## src/rtl/secuenciador_alu_if.sv

```systemverilog
// Front-panel bus: switches/buttons in, ALU operands and display out.
// The panel side drives the master modport and the sequencer uses the slave modport.
interface secuenciador_alu_if #(
  parameter int ANCHO    = 8,
  parameter int ANCHO_OP = 6
);
  logic [ANCHO-1:0]    entrada;
  logic                boton_a;
  logic                boton_b;
  logic                boton_op;
  logic                boton_exec;
  logic [ANCHO-1:0]    resultado_alu;
  logic [ANCHO-1:0]    a;
  logic [ANCHO-1:0]    b;
  logic [ANCHO_OP-1:0] op;
  logic [ANCHO-1:0]    resultado;
  logic                valido;
  logic [2:0]          estado;

  modport master (
    output entrada,
    output boton_a,
    output boton_b,
    output boton_op,
    output boton_exec,
    output resultado_alu,
    input  a,
    input  b,
    input  op,
    input  resultado,
    input  valido,
    input  estado
  );

  modport slave (
    input  entrada,
    input  boton_a,
    input  boton_b,
    input  boton_op,
    input  boton_exec,
    input  resultado_alu,
    output a,
    output b,
    output op,
    output resultado,
    output valido,
    output estado
  );
endinterface

```

## src/rtl/secuenciador_alu.sv

```systemverilog
// Clocked load-A / load-B / load-OP / execute sequencer for the ALU.
// Defining DEBOUNCE_EN adds a per-button stability filter of DEB_CICLOS clocks.
module secuenciador_alu #(
  parameter int ANCHO      = 8,
  parameter int ANCHO_OP   = 6,
  parameter int DEB_CICLOS = 16
) (
  input  logic              clk,
  input  logic              rst_n,
  secuenciador_alu_if.slave bus
);

  typedef enum logic [2:0] {
    CARGA_A  = 3'd0,
    CARGA_B  = 3'd1,
    CARGA_OP = 3'd2,
    LISTO    = 3'd3,
    EJEC     = 3'd4,
    MUESTRA  = 3'd5
  } estado_t;

  // Bit order: 0=A, 1=B, 2=OP, 3=EXEC
  logic [3:0] btn_raw;
  logic [3:0] sync1_q, sync1_d;
  logic [3:0] sync2_q, sync2_d;
  logic [3:0] prev_q, prev_d;
  logic [3:0] nivel;
  logic [3:0] pulso;

  assign btn_raw = {bus.boton_exec, bus.boton_op,
                    bus.boton_b, bus.boton_a};

  // Two-stage synchroniser feeding the edge detector
  always_comb begin
    sync1_d = btn_raw;
    sync2_d = sync1_q;
    prev_d  = nivel;
  end

  // Synchroniser and previous-level registers
  always_ff @(posedge clk or negedge rst_n) begin
    if (!rst_n) begin
      sync1_q <= '0;
      sync2_q <= '0;
      prev_q  <= '0;
    end else begin
      sync1_q <= sync1_d;
      sync2_q <= sync2_d;
      prev_q  <= prev_d;
    end
  end

`ifdef DEBOUNCE_EN
  localparam int CW = $clog2(DEB_CICLOS + 1);

  logic [3:0]         filt_q, filt_d;
  logic [3:0][CW-1:0] cnt_q, cnt_d;

  // Filtered level flips after DEB_CICLOS clocks of disagreement
  always_comb begin
    filt_d = filt_q;
    for (int i = 0; i < 4; i++) begin
      cnt_d[i] = '0;
      if (sync2_q[i] != filt_q[i]) begin
        if (cnt_q[i] == CW'(DEB_CICLOS - 1)) begin
          filt_d[i] = sync2_q[i];
        end else begin
          cnt_d[i] = cnt_q[i] + 1'b1;
        end
      end
    end
  end

  // Debounce counters and filtered levels
  always_ff @(posedge clk or negedge rst_n) begin
    if (!rst_n) begin
      filt_q <= '0;
      cnt_q  <= '0;
    end else begin
      filt_q <= filt_d;
      cnt_q  <= cnt_d;
    end
  end

  assign nivel = filt_q;
`else
  assign nivel = sync2_q;
`endif

  assign pulso = nivel & ~prev_q;

  logic pulso_a, pulso_b, pulso_op, pulso_exec;

  assign pulso_a    = pulso[0];
  assign pulso_b    = pulso[1];
  assign pulso_op   = pulso[2];
  assign pulso_exec = pulso[3];

  estado_t             estado_q, estado_d;
  logic [ANCHO-1:0]    a_q, a_d;
  logic [ANCHO-1:0]    b_q, b_d;
  logic [ANCHO_OP-1:0] op_q, op_d;
  logic [ANCHO-1:0]    res_q, res_d;
  logic                valido_q, valido_d;

  // Next state and register loads; only the expected pulse is honoured
  always_comb begin
    estado_d = estado_q;
    a_d      = a_q;
    b_d      = b_q;
    op_d     = op_q;
    res_d    = res_q;
    valido_d = valido_q;
    case (estado_q)
      CARGA_A: begin
        if (pulso_a) begin
          a_d      = bus.entrada;
          estado_d = CARGA_B;
        end
      end
      CARGA_B: begin
        if (pulso_b) begin
          b_d      = bus.entrada;
          estado_d = CARGA_OP;
        end
      end
      CARGA_OP: begin
        if (pulso_op) begin
          op_d     = bus.entrada[ANCHO_OP-1:0];
          estado_d = LISTO;
        end
      end
      LISTO: begin
        if (pulso_exec) begin
          estado_d = EJEC;
        end else if (pulso_a) begin
          a_d      = bus.entrada;
          estado_d = CARGA_B;
        end
      end
      EJEC: begin
        res_d    = bus.resultado_alu;
        valido_d = 1'b1;
        estado_d = MUESTRA;
      end
      MUESTRA: begin
        if (pulso_exec) begin
          valido_d = 1'b0;
          estado_d = EJEC;
        end else if (pulso_a) begin
          a_d      = bus.entrada;
          valido_d = 1'b0;
          estado_d = CARGA_B;
        end
      end
      default: begin
        estado_d = CARGA_A;
      end
    endcase
  end

  // Sequencer state and registered outputs
  always_ff @(posedge clk or negedge rst_n) begin
    if (!rst_n) begin
      estado_q <= CARGA_A;
      a_q      <= '0;
      b_q      <= '0;
      op_q     <= '0;
      res_q    <= '0;
      valido_q <= 1'b0;
    end else begin
      estado_q <= estado_d;
      a_q      <= a_d;
      b_q      <= b_d;
      op_q     <= op_d;
      res_q    <= res_d;
      valido_q <= valido_d;
    end
  end

  assign bus.a         = a_q;
  assign bus.b         = b_q;
  assign bus.op        = op_q;
  assign bus.resultado = res_q;
  assign bus.valido    = valido_q;
  assign bus.estado    = estado_q;

endmodule

```

## src/flat_wrapper.sv

```systemverilog
// flat-port wrapper written by rule: the top's interface ports become plain ports
module secuenciador_alu_flat 
#(
  parameter int ANCHO      = 8,
  parameter int ANCHO_OP   = 6,
  parameter int DEB_CICLOS = 16
)
  (clk, rst_n, bus_entrada, bus_boton_a, bus_boton_b, bus_boton_op, bus_boton_exec, bus_resultado_alu, bus_a, bus_b, bus_op, bus_resultado, bus_valido, bus_estado);
  secuenciador_alu_if #(.ANCHO(ANCHO), .ANCHO_OP(ANCHO_OP)) bus_i ();
  input  logic clk;
  input  logic rst_n;
  input wire logic [$bits(bus_i.entrada)-1:0] bus_entrada;
  input wire logic [$bits(bus_i.boton_a)-1:0] bus_boton_a;
  input wire logic [$bits(bus_i.boton_b)-1:0] bus_boton_b;
  input wire logic [$bits(bus_i.boton_op)-1:0] bus_boton_op;
  input wire logic [$bits(bus_i.boton_exec)-1:0] bus_boton_exec;
  input wire logic [$bits(bus_i.resultado_alu)-1:0] bus_resultado_alu;
  output wire logic [$bits(bus_i.a)-1:0] bus_a;
  output wire logic [$bits(bus_i.b)-1:0] bus_b;
  output wire logic [$bits(bus_i.op)-1:0] bus_op;
  output wire logic [$bits(bus_i.resultado)-1:0] bus_resultado;
  output wire logic [$bits(bus_i.valido)-1:0] bus_valido;
  output wire logic [$bits(bus_i.estado)-1:0] bus_estado;
  assign bus_i.entrada = bus_entrada;
  assign bus_i.boton_a = bus_boton_a;
  assign bus_i.boton_b = bus_boton_b;
  assign bus_i.boton_op = bus_boton_op;
  assign bus_i.boton_exec = bus_boton_exec;
  assign bus_i.resultado_alu = bus_resultado_alu;
  assign bus_a = bus_i.a;
  assign bus_b = bus_i.b;
  assign bus_op = bus_i.op;
  assign bus_resultado = bus_i.resultado;
  assign bus_valido = bus_i.valido;
  assign bus_estado = bus_i.estado;
  secuenciador_alu #(.ANCHO(ANCHO), .ANCHO_OP(ANCHO_OP), .DEB_CICLOS(DEB_CICLOS)) u_core (.clk(clk), .rst_n(rst_n), .bus(bus_i));
endmodule
```

## config.mk

```make
export PLATFORM = ihp-sg13g2
export DESIGN_NAME = secuenciador_alu_flat
export DESIGN_NICKNAME = d
export VERILOG_FILES = /design/src/rtl/secuenciador_alu_if.sv /design/src/rtl/secuenciador_alu.sv /design/src/flat_wrapper.sv
export SDC_FILE = /design/constraint.sdc
export NUM_CORES = 1
export LEC_CHECK = 0
export BUFFER_PORTS_ARGS = -buffer_cell sg13g2_buf_2
export CAP_MARGIN = 10
export CORE_MARGIN = 20
export CORE_UTILIZATION = 50
export DETAILED_ROUTE_END_ITERATION = 10
export PLACE_DENSITY = 0.79
export SYNTH_ARGS = -nofsm -noshare
export SYNTH_HDL_FRONTEND = slang
export SYNTH_SLANG_ARGS = --single-unit
```

## constraint.sdc

```tcl
create_clock -name clk -period 1.2 [get_ports clk]
set_input_delay 0.06 -clock clk [delete_from_list [all_inputs] [get_ports clk]]
set_output_delay 0.06 -clock clk [all_outputs]
set_load 0.02 [all_outputs]
```

==> qor.yml, run 1 <==
critPathLaunch: "u_core.bus.estado[2]$_DFFE_PN0P_"
portBuffers: 55
grt_pass1_wl_mm: 8.47
end_kind: "flip-flop"
cts_tree: "built"
grt_max_degree: 9
drv_slew: 0
start_util: 0.526
maxSlewHeadroom: 0.898
timing.critical_path.cells: "xor2_1 > nand3_1 > a21oi_2 > buf_2 > mux2_1"
synth_warnings: 1
drcViolationCount: 0
whs_path_depth: 2
reg2reg_slack_ns: 0.11
synth_seq_cells: 46
fp.dieH_um: 119
nWellTaps: 0
synth_seq_area_share: 0.720
finalHoldViolations: 0
ios: 56
ys_types: 20
clock-sinks: 46
clk_path_buf_depth: 2
path_delay_family: "flip-flops"
reg2reg_depth: 5
synth_fp_nets: 132
p_per_area_mw_per_mm2: 1300
fin_crit_ns: 1.09
fin_worst_skew_ns: 0.00512
outcome: "finished clean"
diodes: 0
r2r-start: "u_core.bus.estado[2]$_DFFE_PN0P_"
hold_end: "u_core.bus.resultado[5]$_DFFE_PN0P_"
place_inst: 174
whs_ns: 0.0269
rows: 20
insertion_delay_ns: 0.22
place_congestion: 0.521
dr.pass1.iters: 4
core_sq_mm: 0.00595
setup_viol: 0
drv_fanout: 0
cts_made_buffers: 9
grt_overflow: 0
design_area_sq_mm: 0.00392
finalSetupTns_ns: 0
rsz0062_at_grt: "no"
post_drt_via_cell_ratio: 5.67
r2r_end: "u_core.bus.a[7]$_DFFE_PN0P_"
fillerInstances: 266
num_vias: 1078
htreeDepth: 3
total_power_uw: 5100
grt_pass1_vias: 1183
synth.avg_cell_area_sq_um: 28.4
final_cell_mix: "57 x buf_2, 46 x dfrbpq_1, 30 x mux2_1, 9 x buf_4, 9 x buf_1"
fin_cells: 190
antenna_left: 0
antenna_found_initial: 0
crit_fanout: 7
syn_area_sq_mm: 0.00313
grtUsageTotal: 0.0568
dpl_cell_area_sq_mm: 0.00371
wl_per_cell_um: 29.3
worstPathRequired_ns: 1.30
cts_resized: 0
min_from: "bus_resultado_alu[5]"
max_cap_violations: 0
cts-root-buf: "buf_4"
hold_path_class: "input port to flip-flop"
synthCells: 110
post_route_cells_drive_above_1_share: 0.374
die_area_sq_mm: 0.0142
worstMarginPinSlew_ns: 0.256
path_class: "flip-flop to flip-flop"
final_common_cell: "buf_2"
crit_slowest_cell: "dfrbpq_1"
arrival_ns: 1.19
drt_iter0_drc: 28
hpwl_mm: 4.43
cts.clk_slew.worst_paths_ns: 0.04
fin_nets: 212
die_width_um: 119
path_buf_inv: 1
syn2layout_area_growth_pct: 25.4
start_kind: "flip-flop"
leakage_uw: 0.158
finalCritPeriodShare: 0.905
wirelength_mm: 5.57
max_freq_mhz: 920
worst_path_largest_cell_delay_ns: 0.26
irDropWorstVdd_v: 0.00614
## worst max path at each step
stage | end | slack (ns) | cells after the start
5_1_grt | u_core.bus.a[6]$_DFFE_PN0P_ | 0.02 | 5
4_1_cts | u_core.bus.a[2]$_DFFE_PN0P_ | 0.08 | 5
3_5_place_dp | u_core.bus.a[2]$_DFFE_PN0P_ | 0.09 | 5
2_1_floorplan | u_core.bus.a[0]$_DFFE_PN0P_ | 0.12 | 4
6_report | u_core.bus.a[7]$_DFFE_PN0P_ | 0.11 | 5
3_3_place_gp | u_core.bus.a[5]$_DFFE_PN0P_ | 0.18 | 5
## flip-flops by register name (all words and copies together), names as in the netlist, 3 cells and up
register and flops:
u_core.prev_q 4, u_core.bus.resultado 8, u_core.bus.estado 3, u_core.bus.b 8, u_core.nivel 4, u_core.bus.op 6
u_core.bus.a 8, u_core.sync1_q 4
## layout make-up
cell class / count / area [sq um] / area share
Sequential cell: 46 / 2250 / 0.574
Multi-Input combinational cell: 60 / 846 / 0.216
Timing Repair Buffer: 71 / 671 / 0.171
Clock buffer: 9 / 131 / 0.0333
Clock inverter: 2 / 10.9 / 0.00278
Inverter: 2 / 10.9 / 0.00278
## per-layer routing
metal,part of all wire,global-route usage,vias up,wire [um]
Metal1,-,-,579,-
Metal3,0.38,0.0777,23,2120
Metal2,0.60,0.160,476,3350
Metal4,0.017,0.000684,0,96
Metal5,0,0,-,0
## logic make-up (layout without fill, tap and decap cells)
family          count (synthesis)  in the layout  synth area share
xor+xnor                        1              1           0.00464
compound gates                  8              8            0.0249
simple gates                   21             21            0.0667
buf+inv                         4             84           0.00928
mux                            30             30             0.174
flops                          46             46             0.720
## worst reg2reg max path: stages (launching register included)
cell,delay [ns]
dfrbpq_1,0.26
xor2_1,0.19
nand3_1,0.13
a21oi_2,0.13
buf_2,0.12
mux2_1,0.15
## stage by stage
stage | utilization | setup WS, ns
2_1_floorplan | - | 0.125
3_3_place_gp | 0.623 | 0.185
3_5_place_dp | 0.623 | 0.0932
4_1_cts | 0.658 | 0.0787
5_1_grt | 0.659 | 0.0241
6_report | 0.659 | 0.113
## what timing repair did
action,in CTS,in global routing
endpoints found under the hold margin,4,0
setup endpoints to repair,0,2
hold buffers,4,0
setup buffers,0,1
## cells in the mapped netlist (all sizes together)
master	n	area (sq um)
and4	1	14.5
nand3	2	18.1
nor2	4	32.7
xor2	1	14.5
o21ai	5	45.4
nor2b	1	9.07
or4	1	14.5
a21oi	3	32.7
and3	1	12.7
or2	1	9.07
inv	2	10.9
dfrbpq	46	2250
mux2	30	544
buf	2	18.1
nand2	2	14.5
nand2b	7	74.4
nor3	1	9.07
## power breakdown
| group | internal (uW) | switching [uW] |
|---|---|---|
| registers | 2840 | 205 |
| clock network | 280 | 306 |
| logic | 715 | 753 |
| total | 3830 | 1260 |
(Power assumes the default switching activity.)
==> run 2, diff against run 1 <==
ABC_AREA = 1   (was not set)
CORE_UTILIZATION = 45   (was 50)
PLACE_DENSITY = 0.71   (was 0.79)
==> qor.yml, run 2 <==
outcome: "finished clean"
hold_end: "u_core.bus.a[5]$_DFFE_PN0P_"
synth_fp_nets: 180  # +36%
synth_area_leaders: "dfrbpq_1 69%, nand2_1 8.2%, mux2_1 5.6%"
start_kind: "flip-flop"
drv_fanout: 0  # unchanged
max_freq_mhz: 926  # +0.66%
min_from: "bus_entrada[5]"
grt_pass1_vias: 1410  # +19%
worst_path_largest_cell_delay_ns: 0.26  # about the same
synth_ff_type: "dfrbpq_1"
crit_fanout: 8  # +1
whs_path_depth: 3  # +1
cts-root-buf: "buf_4"
r2r-start: "u_core.bus.estado[2]$_DFFE_PN0P_"
metal3_wirelength_mm: 2.73  # +29%
end_kind: "flip-flop"
fin_crit_ns: 1.08  # -0.00709 ns
start_util: 0.483  # -0.0422
wirelength_mm: 5.88  # +5.6%
place_congestion: 0.537  # +3.2%
finalHoldViolations: 0  # unchanged
fin_nets: 262  # +24%
design_area_sq_mm: 0.00404  # +3.0%
worstMarginPinSlew_ns: 0.218  # -0.0373 ns
fillerInstances: 363  # +36%
yosysTopAreaCell: "dfrbpq_1"
synthCells: 158  # +44%
synth_seq_cells: 46  # unchanged
final_cell_mix: "57 x buf_2, 46 x dfrbpq_1, 37 x nand2_1, 18 x inv_1"
yosysMostFrequentCell: "dfrbpq_1"
clk_path_buf_depth: 2  # unchanged
metal2_length_mm: 3.06  # -8.7%
fin_worst_skew_ns: 0.00361  # -0.00151 ns
rsz0062_at_grt: "no"
critPathLaunch: "u_core.bus.estado[2]$_DFFE_PN0P_"
final_util: 0.599  # -0.0603
dr.pass1.iters: 4  # unchanged
dpl_cell_area_sq_mm: 0.00383  # +3.4%
synth.avg_cell_area_sq_um: 20.6  # -27%
syn2layout_area_growth_pct: 23.9
drv_slew: 0  # unchanged
insertion_delay_ns: 0.23  # about the same
finalCritPeriodShare: 0.900  # -0.00591
htreeDepth: 3  # unchanged
ys_types: 18  # -10%
core_sq_mm: 0.00674  # +13%
reg2reg_slack_ns: 0.12  # about the same
arrival_ns: 1.19  # about the same
hold_path_class: "input port to flip-flop"
grt_overflow: 0  # unchanged
antenna_found_initial: 0  # unchanged
finalSetupTns_ns: 0  # unchanged
post_route_cells_drive_above_1_share: 0.296  # -0.0779
crit_slowest_cell: "dfrbpq_1"
diodes: 0  # unchanged
synth_seq_area_share: 0.691  # -0.0293
reg2reg_depth: 6  # +1
leakage_uw: 0.191  # +21%
die_area_sq_mm: 0.0157  # +10%
grtUsageTotal: 0.0541  # -0.00272
fp.dieH_um: 125  # +5.1%
hpwl_mm: 4.69  # +5.9%
irDropWorstVdd_v: 0.00967  # +58%
fin_cells: 240  # +26%
grt_max_degree: 9  # unchanged
nWellTaps: 0  # unchanged
clock-sinks: 46  # unchanged
post_drt_via_cell_ratio: 5.24  # -7.7%
place_inst: 225  # +29%
wl_per_cell_um: 24.5  # -16%
yosys.area.top_type_share: 0.691  # -0.0293
r2r_end: "u_core.bus.a[1]$_DFFE_PN0P_"
antenna_left: 0  # unchanged
max_cap_violations: 0  # unchanged
num_vias: 1257  # +17%
cts.clk_slew.worst_paths_ns: 0.04  # about the same
portBuffers: 55  # unchanged
drt_iter0_drc: 70  # +150%
rows: 21  # +5.0%
path_buf_inv: 1  # unchanged
syn_area_sq_mm: 0.00326  # +4.2%
die_width_um: 125  # +5.1%
maxSlewHeadroom: 0.913  # +0.0149
total_power_uw: 5150  # +1.1%
path_delay_family: "simple AND/OR/NAND/NOR gates"
cts_made_buffers: 9  # unchanged
p_per_area_mw_per_mm2: 1280  # -1.9%
grt_pass1_wl_mm: 9.14  # +7.8%
crit_top_cell: "nand2_2"
postCtsSetupBuffers: 0  # unchanged
cts_tree: "built"
drcViolationCount: 0  # unchanged
path_class: "flip-flop to flip-flop"
yosys-top-cells-count: "46 x dfrbpq_1, 37 x nand2_1, 16 x inv_1"
timing.critical_path.cells: "xor2_1 > nand2_2 > nand2_2 > buf_1 > nand3_1 > nand2_1"
setup_viol: 0  # unchanged
wl_metal4_um: 86  # -10%
ios: 56  # unchanged
worstPathRequired_ns: 1.31  # about the same
synth_warnings: 1  # unchanged
final_common_cell: "buf_2"
==> run 2: cells by family after synthesis <==
family                    after synthesis  share of synthesized area
AOI/OAI and AO/OA                      18                     0.0523
and+or+nand+nor                        63                      0.155
buffers and inverters                  20                     0.0412
xor gates and xnor gates                1                    0.00445
DFF                                    46                      0.691
muxes                                  10                     0.0556
==> run 2: per-layer routing <==
metal,GRT usage,up-vias,part of all wire
Metal1,-,713,-
Metal5,0,-,0
Metal2,0.130,532,0.52
Metal3,0.0907,12,0.47
Metal4,0,0,0.015
==> run 2: worst max path at each step <==
stage | end | slack [ns] | depth (start not counted)
2_1_floorplan | u_core.bus.a[0]$_DFFE_PN0P_ | 0.27 | 6
3_3_place_gp | u_core.bus.a[4]$_DFFE_PN0P_ | 0.16 | 6
3_5_place_dp | u_core.bus.a[4]$_DFFE_PN0P_ | 0.13 | 7
4_1_cts | u_core.bus.a[4]$_DFFE_PN0P_ | 0.12 | 7
5_1_grt | u_core.bus.a[1]$_DFFE_PN0P_ | 0.03 | 7
6_report | u_core.bus.a[1]$_DFFE_PN0P_ | 0.12 | 6
==> run 2: power breakdown <==
group	internal [uW]	switching [uW]	total, uW
registers	2850	217	3070
logic	632	868	1500
clock network	280	307	587
==> run 2: layout make-up <==
class | instances | area [sq um] | area share
clock buffers | 9 | 131 | 0.0323
clock inverters | 2 | 10.9 | 0.00270
inverters | 16 | 87.1 | 0.0216
multi-input cells | 92 | 873 | 0.216
flip-flops and latches | 46 | 2250 | 0.558
repair buffers | 75 | 684 | 0.169
==> run 2: metrics by stage <==
step	hold slack [ns]	setup WS, ns
finish	0.0114	0.121
detailed placement	0.151	0.134
global placement	0.151	0.162
floorplan	0.0922	0.267
global route	0.00133	0.0256
CTS	0.00206	0.117
==> run 2: worst register-to-register path, stage delays in order (launching register included) <==
cell	delay (ns)
dfrbpq_1	0.26
xor2_1	0.24
nand2_2	0.09
nand2_2	0.04
buf_1	0.17
nand3_1	0.10
nand2_1	0.06
==> run 2: repair_timing <==
item                                   4_1_cts  5_1_grt
hold buffers                                 4        0
endpoints found under the hold margin        4        0
gates resized for setup                      0        0
==> run 3, diff against run 2 <==
ABC_AREA = not set   (was 1)
PLACE_DENSITY = 0.72   (was 0.71)
==> qor.yml, run 3 (synthesis gave the netlist of run 1 again) <==
start_kind: "flip-flop"
setup_viol: 0  # unchanged
drt_iter0_drc: 17  # -76%
whs_path_depth: 2  # -1
cts_made_buffers: 9  # unchanged
grt_max_degree: 9  # unchanged
metal2_length_mm: 2.77  # -9.2%
path_buf_inv: 1  # unchanged
post_drt_via_cell_ratio: 5.74  # +9.5%
reg2reg_depth: 5  # -1
timing.critical_path.cells: "xor2_1 > nand3_1 > a21oi_2 > buf_2 > mux2_1"
path_delay_family: "flip-flops"
fillerInstances: 321  # -12%
hold_end: "u_core.bus.resultado[4]$_DFFE_PN0P_"
diodes: 0  # unchanged
core_sq_mm: 0.00659  # -2.3%
fin_worst_skew_ns: 0.00333  # -0.000279 ns
p_per_area_mw_per_mm2: 1300  # +1.7%
grt_pass1_wl_mm: 8.45  # -7.6%
worstMarginPinSlew_ns: 0.249  # +0.0309 ns
grt_pass1_vias: 1235  # -12%
metal3_wirelength_mm: 2.60  # -4.7%
fin_nets: 212  # -19%
hold_path_class: "input port to flip-flop"
finalCritPeriodShare: 0.923  # +0.0236
finalSetupTns_ns: 0  # unchanged
end_kind: "flip-flop"
finalHoldViolations: 0  # unchanged
final_cell_mix: "58 x buf_2, 45 x dfrbpq_1, 30 x mux2_1, 9 x buf_4, 9 x buf_1"
htreeDepth: 3  # unchanged
reg2reg_slack_ns: 0.09  # -0.03 ns
maxSlewHeadroom: 0.901  # -0.0123
leakage_uw: 0.197  # +3.1%
cts.clk_slew.worst_paths_ns: 0.04  # about the same
crit_slowest_cell: "dfrbpq_1"
rsz0062_at_grt: "no"
drv_fanout: 0  # unchanged
path_class: "flip-flop to flip-flop"
cts_tree: "built"
arrival_ns: 1.22  # +0.03 ns
antenna_left: 0  # unchanged
grtUsageTotal: 0.0522  # -0.00189
post_route_cells_drive_above_1_share: 0.379  # +0.0831
wl_per_cell_um: 28.6  # +17%
r2r-start: "u_core.bus.estado[1]$_DFFE_PN0P_"
worstPathRequired_ns: 1.31  # about the same
wirelength_mm: 5.44  # -7.5%
clk_path_buf_depth: 2  # unchanged
fp.dieH_um: 123  # -1.4%
drcViolationCount: 0  # unchanged
irDropWorstVdd_v: 0.0106  # +10%
insertion_delay_ns: 0.22  # about the same
final_common_cell: "buf_2"
min_from: "bus_resultado_alu[4]"
wl_metal4_um: 58  # -33%
clock-sinks: 46  # unchanged
crit_fanout: 8  # unchanged
r2r_end: "u_core.bus.a[6]$_DFFE_PN0P_"
drv_slew: 0  # unchanged
start_util: 0.475  # -0.00892
max_freq_mhz: 903  # -2.6%
num_vias: 1090  # -13%
place_ws_ns: 0.0858  # -0.0484 ns
nWellTaps: 0  # unchanged
antenna_found_initial: 0  # unchanged
postCtsSetupBuffers: 0  # unchanged
grt_overflow: 0  # unchanged
place_congestion: 0.596  # +11%
ios: 56  # unchanged
rows: 21  # unchanged
syn2layout_area_growth_pct: 25.0
dr.pass1.iters: 4  # unchanged
outcome: "finished clean"
die_area_sq_mm: 0.0152  # -2.8%
max_cap_violations: 0  # unchanged
portBuffers: 55  # unchanged
worst_path_largest_cell_delay_ns: 0.23  # -0.03 ns
die_width_um: 123  # -1.4%
hpwl_mm: 4.28  # -8.8%
cts-root-buf: "buf_4"
fin_crit_ns: 1.11  # +0.0283 ns
worst_slack_ns: 0.0922  # -0.0283 ns
==> run 3: how the worst max path moves through the flow <==
stage | from | endpoint | cells past startpoint
after global routing | u_core.bus.estado[1]$_DFFE_PN0P_ | u_core.bus.a[6]$_DFFE_PN0P_ | 5
final | u_core.bus.estado[1]$_DFFE_PN0P_ | u_core.bus.a[6]$_DFFE_PN0P_ | 5
after floorplan | u_core.bus.estado[1]$_DFFE_PN0P_ | u_core.bus.a[0]$_DFFE_PN0P_ | 4
after detailed placement | u_core.bus.estado[2]$_DFFE_PN0P_ | u_core.bus.a[6]$_DFFE_PN0P_ | 5
after CTS | u_core.bus.estado[2]$_DFFE_PN0P_ | u_core.bus.a[6]$_DFFE_PN0P_ | 5
after global placement | u_core.bus.estado[2]$_DFFE_PN0P_ | u_core.bus.a[1]$_DFFE_PN0P_ | 5
==> run 3: per-stage QoR <==
| step | cells | hold WS (ns) | utilization | power, uW | instance area (sq um) |
|---|---|---|---|---|---|
| global route | 190 | 0.000900 | 0.593 | 5320 | 3910 |
| floorplan | 110 | 0.0922 | - | 3880 | 3130 |
| finish | 190 | 0.0236 | 0.593 | 5070 | 3910 |
| detailed placement | 175 | 0.151 | 0.562 | 4520 | 3700 |
| CTS | 190 | 0.0146 | 0.593 | 5120 | 3910 |
| global placement | 175 | 0.152 | 0.562 | 4470 | 3700 |
==> run 3: cell type report <==
cell class	instances	area [sq um]	area share
flip-flops and latches	46	2260	0.577
multi-input cells	60	846	0.216
clock buffers	9	131	0.0334
inverters	2	10.9	0.00278
repair buffers	71	657	0.168
clock inverters	2	10.9	0.00278
==> run 3: what timing repair did <==
item | in CTS | in global routing
resized for setup | 0 | 1
endpoints found under the hold margin | 4 | 0
hold buffers | 4 | 0
setup endpoints to repair | 0 | 2
==> run 3: where the power goes <==
group          switching, uW  total, uW  internal [uW]
Sequential               192       3030           2840
Clock                    308        588            280
Combinational            749       1450            702
Total                   1250       5070           3820
==> run 3: routing by layer <==
layer,track usage,part of all wire
Metal5,0,0
Metal4,0,0.011
Metal3,0.0862,0.48
Metal2,0.127,0.51
